==> config.mk <==
export PLATFORM = ihp-sg13g2
export DESIGN_NAME = rv32i_lsu
export DESIGN_NICKNAME = d
export VERILOG_FILES = /design/src/rtl/rv32i_lsu.sv
export SDC_FILE = /design/constraint.sdc
export NUM_CORES = 1
export LEC_CHECK = 0
export BUFFER_PORTS_ARGS = -buffer_cell sg13g2_buf_2
export CORE_ASPECT_RATIO = 0.6
export CORE_MARGIN = 35
export CORE_UTILIZATION = 47
export DETAILED_ROUTE_END_ITERATION = 6
export PLACE_DENSITY = 0.71
export SETUP_SLACK_MARGIN = 0.5
export SLEW_MARGIN = 25
export SYNTH_ARGS = -nofsm -noshare
export SYNTH_HDL_FRONTEND = slang
export SYNTH_SLANG_ARGS = --single-unit
==> constraint.sdc <==
create_clock -name clk -period 1.65 [get_ports clk]
set_clock_uncertainty 0.05 [all_clocks]
set_input_delay 0.0825 -clock clk [delete_from_list [all_inputs] [get_ports clk]]
set_output_delay 0.0825 -clock clk [all_outputs]
set_load 0.02 [all_outputs]
==> src/rtl/rv32i_lsu.sv <==
// rv32i_lsu: load/store unit between the RV32I execute stage and the
// byte-banked data memory. Aligned accesses go out as a single memory cycle;
// misaligned ones are either split into byte beats or trapped, depending on
// MISALIGNED_TRAP. Load data is assembled and sign/zero-extended before a
// single-cycle response pulse.
module rv32i_lsu #(
  parameter int unsigned MISALIGNED_TRAP = 0
) (
  input  logic        clk,
  input  logic        rst,
  input  logic        req_valid,
  output logic        req_ready,
  input  logic        req_we,
  input  logic [2:0]  req_funct3,
  input  logic [31:0] req_addr,
  input  logic [31:0] req_wdata,
  output logic        resp_valid,
  output logic        resp_err,
  output logic [31:0] resp_rdata,
  output logic [31:0] m_addr,
  output logic [31:0] m_wdata,
  output logic        m_wr,
  output logic [1:0]  m_sz,
  input  logic [31:0] m_rdata
);

  typedef enum logic [1:0] {
    S_IDLE,
    S_ACCESS,
    S_RESP
  } state_t;

  state_t      r_state;
  state_t      w_state_nxt;

  logic        r_we;
  logic [2:0]  r_f3;
  logic [31:0] r_addr;
  logic [31:0] r_wdata;
  logic        r_mis;
  logic [1:0]  r_beat;
  logic [31:0] r_asm;
  logic [31:0] r_maddr;
  logic        r_err;
  logic [31:0] r_rdata;

  logic        w_accept;
  logic        w_legal;
  logic        w_mis;
  logic        w_reject;
  logic        w_last_beat;
  logic [31:0] w_beat_addr;
  logic [7:0]  w_beat_byte;
  logic [31:0] w_asm_nxt;
  logic [31:0] w_ext;

  // Request decode: legality and natural-alignment check on the incoming request
  always_comb begin
    w_accept = req_valid & (r_state == S_IDLE);
    if (req_we) begin
      w_legal = (req_funct3 == 3'd0) | (req_funct3 == 3'd1) | (req_funct3 == 3'd2);
    end else begin
      w_legal = (req_funct3 == 3'd0) | (req_funct3 == 3'd1) | (req_funct3 == 3'd2) |
                (req_funct3 == 3'd4) | (req_funct3 == 3'd5);
    end
    w_mis = ((req_funct3[1:0] == 2'd1) & req_addr[0]) |
            ((req_funct3[1:0] == 2'd2) & (req_addr[1:0] != 2'b00));
    w_reject = ~w_legal | (w_mis & (MISALIGNED_TRAP != 0));
  end

  // Beat sequencing, load assembly and response data extension
  always_comb begin
    if (r_mis) begin
      w_last_beat = (r_f3[1:0] == 2'd2) ? (r_beat == 2'd3) : (r_beat == 2'd1);
    end else begin
      w_last_beat = 1'b1;
    end
    w_beat_addr = r_addr + {30'd0, r_beat};
    w_beat_byte = 8'(r_wdata >> {r_beat, 3'b000});

    w_asm_nxt = r_asm;
    if (r_mis) begin
      case (r_beat)
        2'd0:    w_asm_nxt[7:0]   = m_rdata[7:0];
        2'd1:    w_asm_nxt[15:8]  = m_rdata[7:0];
        2'd2:    w_asm_nxt[23:16] = m_rdata[7:0];
        default: w_asm_nxt[31:24] = m_rdata[7:0];
      endcase
    end else begin
      case (r_f3[1:0])
        2'd0:    w_asm_nxt = {24'd0, m_rdata[7:0]};
        2'd1:    w_asm_nxt = {16'd0, m_rdata[15:0]};
        default: w_asm_nxt = m_rdata;
      endcase
    end

    case (r_f3)
      3'd0:    w_ext = {{24{w_asm_nxt[7]}}, w_asm_nxt[7:0]};
      3'd1:    w_ext = {{16{w_asm_nxt[15]}}, w_asm_nxt[15:0]};
      3'd4:    w_ext = {24'd0, w_asm_nxt[7:0]};
      3'd5:    w_ext = {16'd0, w_asm_nxt[15:0]};
      default: w_ext = w_asm_nxt;
    endcase
  end

  // Next-state logic and port outputs
  always_comb begin
    w_state_nxt = r_state;
    req_ready   = 1'b0;
    resp_valid  = 1'b0;
    m_addr      = r_maddr;
    m_sz        = 2'd2;
    m_wdata     = '0;
    m_wr        = 1'b0;
    case (r_state)
      S_IDLE: begin
        req_ready = 1'b1;
        if (w_accept) begin
          w_state_nxt = w_reject ? S_RESP : S_ACCESS;
        end
      end
      S_ACCESS: begin
        m_addr  = w_beat_addr;
        m_sz    = r_mis ? 2'd0 : r_f3[1:0];
        m_wdata = r_mis ? {24'd0, w_beat_byte} : r_wdata;
        // Gated by rst so an abandoned beat never reaches memory
        m_wr    = r_we & ~rst;
        if (w_last_beat) begin
          w_state_nxt = S_RESP;
        end
      end
      S_RESP: begin
        resp_valid  = 1'b1;
        w_state_nxt = S_IDLE;
      end
      default: w_state_nxt = S_IDLE;
    endcase
  end

  assign resp_err   = r_err;
  assign resp_rdata = r_rdata;

  // State register, request latch, beat counter and response registers
  always_ff @(posedge clk) begin
    if (rst) begin
      r_state <= S_IDLE;
      r_we    <= 1'b0;
      r_f3    <= '0;
      r_addr  <= '0;
      r_wdata <= '0;
      r_mis   <= 1'b0;
      r_beat  <= '0;
      r_asm   <= '0;
      r_maddr <= '0;
      r_err   <= 1'b0;
      r_rdata <= '0;
    end else begin
      r_state <= w_state_nxt;
      if (w_accept) begin
        r_we    <= req_we;
        r_f3    <= req_funct3;
        r_addr  <= req_addr;
        r_wdata <= req_wdata;
        r_mis   <= w_mis & w_legal;
        r_beat  <= '0;
        r_asm   <= '0;
        if (w_reject) begin
          r_err   <= 1'b1;
          r_rdata <= '0;
        end
      end else if (r_state == S_ACCESS) begin
        r_asm   <= w_asm_nxt;
        r_maddr <= w_beat_addr;
        r_beat  <= r_beat + 2'd1;
        if (w_last_beat) begin
          r_err   <= 1'b0;
          r_rdata <= r_we ? '0 : w_ext;
        end
      end
    end
  end

endmodule
Yosys cells after proc, flatten, opt, wreduce, memory -nomap -nowiden

Cells that the tools add are included.

Register bits after elaboration: 170
Input port bits: 103
Output and inout bits: 102
Logic and storage cells: 87

Add/subtract/negate cells: 2
Equal/unequal tests: 19
Shift operators: 1
Muxes and demuxes: 31
Bitwise gates (word level): 11
Reductions and logical operators: 12

Operators with widths:

| cell                | number |
|---|---|
| $mux 32             | 9 |
| $pmux 32 s4         | 1 |
| $pmux 32 s2         | 1 |
| $add 32x2->32       | 1 |
| $mux 8              | 4 |
| $shr 32x5->8        | 1 |
| $eq 3x3->1 const B  | 4 |
| $eq 2x2->1 const B  | 5 |
| $mux 1              | 10 |
| $mux 2              | 5 |
| $eq 2x1->1 const B  | 4 |
| $eq 3x1->1 const B  | 2 |
| $logic_not 2->1     | 3 |
| $logic_not 3->1     | 2 |
| $ne 2x2->1 const B  | 3 |
| $reduce_bool 2->1   | 3 |
| $and 1x1->1         | 5 |
| $or 1x1->1          | 5 |
| $pmux 2 s2          | 1 |
| $eq 3x2->1 const B  | 1 |
| $reduce_and 3->1    | 1 |
| $reduce_or 3->1     | 1 |
| $add 2x1->2 const B | 1 |
| $reduce_and 2->1    | 1 |
| 2 further kinds     | 2 |

Longest topological paths before layout

Depth after elaboration: 9
Gate-level depth with buffers: 10
Mapped depth without buffers: 6

Worst setup path after synthesis

Ideal clock, no wire load.

Kind: register to output
Start: reg r_beat[0]
End: out m_addr[31]
Arrival time: 1280 ps
Data required time: 1517 ps
Slack: 237 ps
Cell stages (with the launch flop): 9
Buffers on the path: 2
Path through: dfrbpq_1 buf_8 a22oi_1 buf_4 nor4_2 nand4_1 nor4_1 mux2_1 nor2_1

Cells in the longest elaborated chain, start to end: 2

Ends and longest elaborated chain:

| what                   | line | text |
|---|---|---|
| from (decl)            | 41   | `logic [1:0] r_beat;` |
| from (signal assigned) | 174  | `r_beat <= r_beat + 2'd1;` |
| $add 32x2->32          | 78   | `w_beat_addr = r_addr + {30'd0, r_beat};` |
| $mux 32                | 115  | `case (r_state)` |
| to (decl)              | 20   | `output logic [31:0] m_addr,` |

Every way passes these cells.

Worst setup path in the final report

Start: reg r_addr[5]
End: out m_addr[21]

Cells in the longest elaborated chain, start to end: 2

Ends and longest elaborated chain:

| what                   | line | text |
|---|---|---|
| from (decl)            | 38   | `logic [31:0] r_addr;` |
| from (signal assigned) | 162  | `r_addr <= req_addr;` |
| $add 32x2->32          | 78   |  |
| $mux 32                | 115  |  |

Every way passes these cells.

==> results.toml <==
[status]
status = "finished, violations left"
violations = "max-fanout violations, negative setup slack"

[setup_path]
crit_fanout = 4
arrival_ps = 1890
crit_type = "reg -> out"
required_ps = 1520
reg2reg_slack_ps = -280
rr_worst_depth = 16
cp-end-kind = "output port"
timing.rr.end = "r_maddr[15]"
start_kind = "register"
r2r_start = "r_addr[6]"

[route]
drtAntennaViolNets = 0
vias = 10300
wl_per_cell_um = 30.8
route.detailed.drc = 0
drtIter0Drc = 644
via_per_inst = 5.73
wl_mm = 55.1
drt_first_pass_iters = 5

[floorplanning]
placeableCoreArea_um2 = 34000
boundaryPins = 205
fp.dieH_um = 216
tapCellCount = 0
start_util = 0.491
die-area_um2 = 67600
die_x_um = 313
rows = 37

[hold_path]
hold_end = "r_asm[18]"
hold_start = "m_rdata[18]"
hold_class = "in -> reg"
whs_path_depth = 5

[clocking]
clk_pin_slew_worst_paths_ps = 30
cts.root.buffer_cell = "buf_8"
insertion_delay_ps = 380
htree_levels = 5
numCtsBuffers = 49
clockBufferDepth = 3
clock-sinks = 170
tritoncts = "built"

[timing]
finalCritPeriodShare = 1.22
hold-worst-slack_ps = 29.1
rsz0062_at_grt = "yes"
maxSlewHeadroom = 0.880
max_clock_freq_mhz = 495
finalSetupViolations = 34
drv_fanout = 1
fin_ws_ps = -369
fin_crit_ps = 2020
slew_violations = 0
hold_viol_final = 0
finalSetupTns_ps = -7040
worstMarginPinSlew_ps = 300

[yosys]
synth_top_cells_by_area = "dfrbpq_1 50%, nand2_1 9.0%, a21oi_1 5.7%, nor2_1 5.0%, mux2_1 4.6%"
synth_top_area_cell = "dfrbpq_1"
synth_seq_cells = 170
synth_warnings = 1
yosys_most_used_dff = "dfrbpq_1"
netlist_instances = 1070
yosysTopAreaCellShare = 0.499
synthDistinctLibCells = 37
syn_area_um2 = 16700
ys_seq_area_frac = 0.499
syn_avg_cell_area_um2 = 15.6

[place]
place_inst = 1474
place_ws_ps = -43.0
dp_hpwl_mm = 36.2
place.port_buffers = 204
gp_congestion = 0.585

[pwr]
power.leakage_nw = 703
vdd_ir_drop_max_mv = 13.2
finalPower_mw = 11.9
power_density_nw_per_um2 = 433

[global_route]
antenna_found_initial = 0
grt_overflow = 0
track_usage = 0.0939
grt_max_degree = 17
grt_pass1_vias = 9812
grt_pass1_wl_mm = 72.2

[layout]
final_cells = 1790
drive_above_1_share = 0.339
layout_common_cells = "189 x buf_2, 170 x tiehi, 153 x nand2_1, 151 x buf_1, 146 x dfrbpq_1"
diodes = 0
fillers = 1214
final_nets = 1883
area_growth_pct = 65.4
layout_commonest_cell = "buf_2"

[flow_run]
cap_viol_max_count = 0
## how the worst max path moves through the flow
stage	from	end	slack [ps]	depth (start not counted)
2_1_floorplan	r_f3[1]	resp_rdata[21]	350	9
3_3_place_gp	r_beat[1]	m_addr[30]	40	8
3_5_place_dp	r_beat[0]	m_addr[30]	-40	8
4_1_cts	r_beat[1]	m_addr[31]	-200	9
5_1_grt	r_addr[13]	m_addr[21]	-540	10
6_report	r_addr[5]	m_addr[21]	-370	10
## state kept, by name, indices dropped and copies added (netlist names)
signal	flops
r_we	1
resp_err	1
r_addr	32
r_state	2
r_beat	2
r_wdata	32
r_maddr	32
r_asm	32
r_f3	3
r_mis	1
resp_rdata	32
## per-stage QoR
stage / util / area, um2
floorplan: - / 18200
global placement: 0.590 / 20000
detailed placement: 0.590 / 20000
CTS: 0.747 / 25400
global route: 0.812 / 27600
finish: 0.812 / 27600
## layout make-up
| class | instances | area [um2] | share of cell area |
|---|---|---|---|
| sequential | 170 | 8370 | 0.303 |
| clock inverter | 10 | 54.4 | 0.00197 |
| inverter | 32 | 176 | 0.00638 |
| clock buffer | 51 | 1520 | 0.0550 |
| timing repair buffer | 581 | 8120 | 0.294 |
| tie | 170 | 1230 | 0.0447 |
| multi-input combinational | 776 | 8120 | 0.294 |
## Yosys cell counts, types with 2 or more instances
master and count:
a21o_1 11, a21oi_1 105, a221oi_1 10, a22oi_1 35
and2_1 30, and3_1 3, buf_1 60, buf_2 16
buf_4 11, buf_8 3, dfrbpq_1 170, inv_1 32
mux2_1 42, nand2_1 206, nand2b_1 10, nand3_1 28
nand3b_1 2, nand4_1 11, nor2_1 114, nor2_2 3
nor2b_1 29, nor3_1 40, nor3_2 6, nor4_1 3
nor4_2 4, o21ai_1 41, or2_1 5, or3_2 2
xnor2_1 20, xor2_1 11
## cell families after synthesis
| logic type | count (synthesis) | share of synthesized area |
|---|---|---|
| muxes | 42 | 0.0457 |
| DFF | 170 | 0.499 |
| and+or+nand+nor | 500 | 0.247 |
| xor gates and xnor gates | 31 | 0.0270 |
| other | 1 | 0.000435 |
| buffers and inverters | 123 | 0.0599 |
| AOI/OAI and AO/OA | 203 | 0.120 |
## report_power, final
part / switching, mW / internal, mW
clock network: 1.42 / 2.91
logic: 0.811 / 0.850
registers: 0.0995 / 5.85
total: 2.33 / 9.61
## worst max-delay path, cell delays in order, from the launching register on
cell and delay [ps]:
dfrbpq_2 210, nand4_1 180, nor4_2 240, buf_1 130
buf_1 80, buf_1 80, buf_2 70, nand3_1 110
xor2_1 180, a21oi_2 120, buf_8 100
## timing repair
action	in CTS	in global routing
hold buffers	95	0
setup buffers	79	81
gates resized for setup	223	232
pin swaps	49	114
setup endpoints to repair	224	229
endpoints found under the hold margin	106	0
cloned	0	0
## per-layer routing
layer | track usage | share of wire | up-vias | wire [um]
Metal5 | 0 | 0 | - | 0
Metal4 | 0.000701 | 0.046 | 0 | 2530
Metal3 | 0.158 | 0.44 | 438 | 24000
Metal2 | 0.224 | 0.52 | 4827 | 28500
Metal1 | - | - | 4991 | -
No activity file was read; power rests on OpenSTA's default activity.
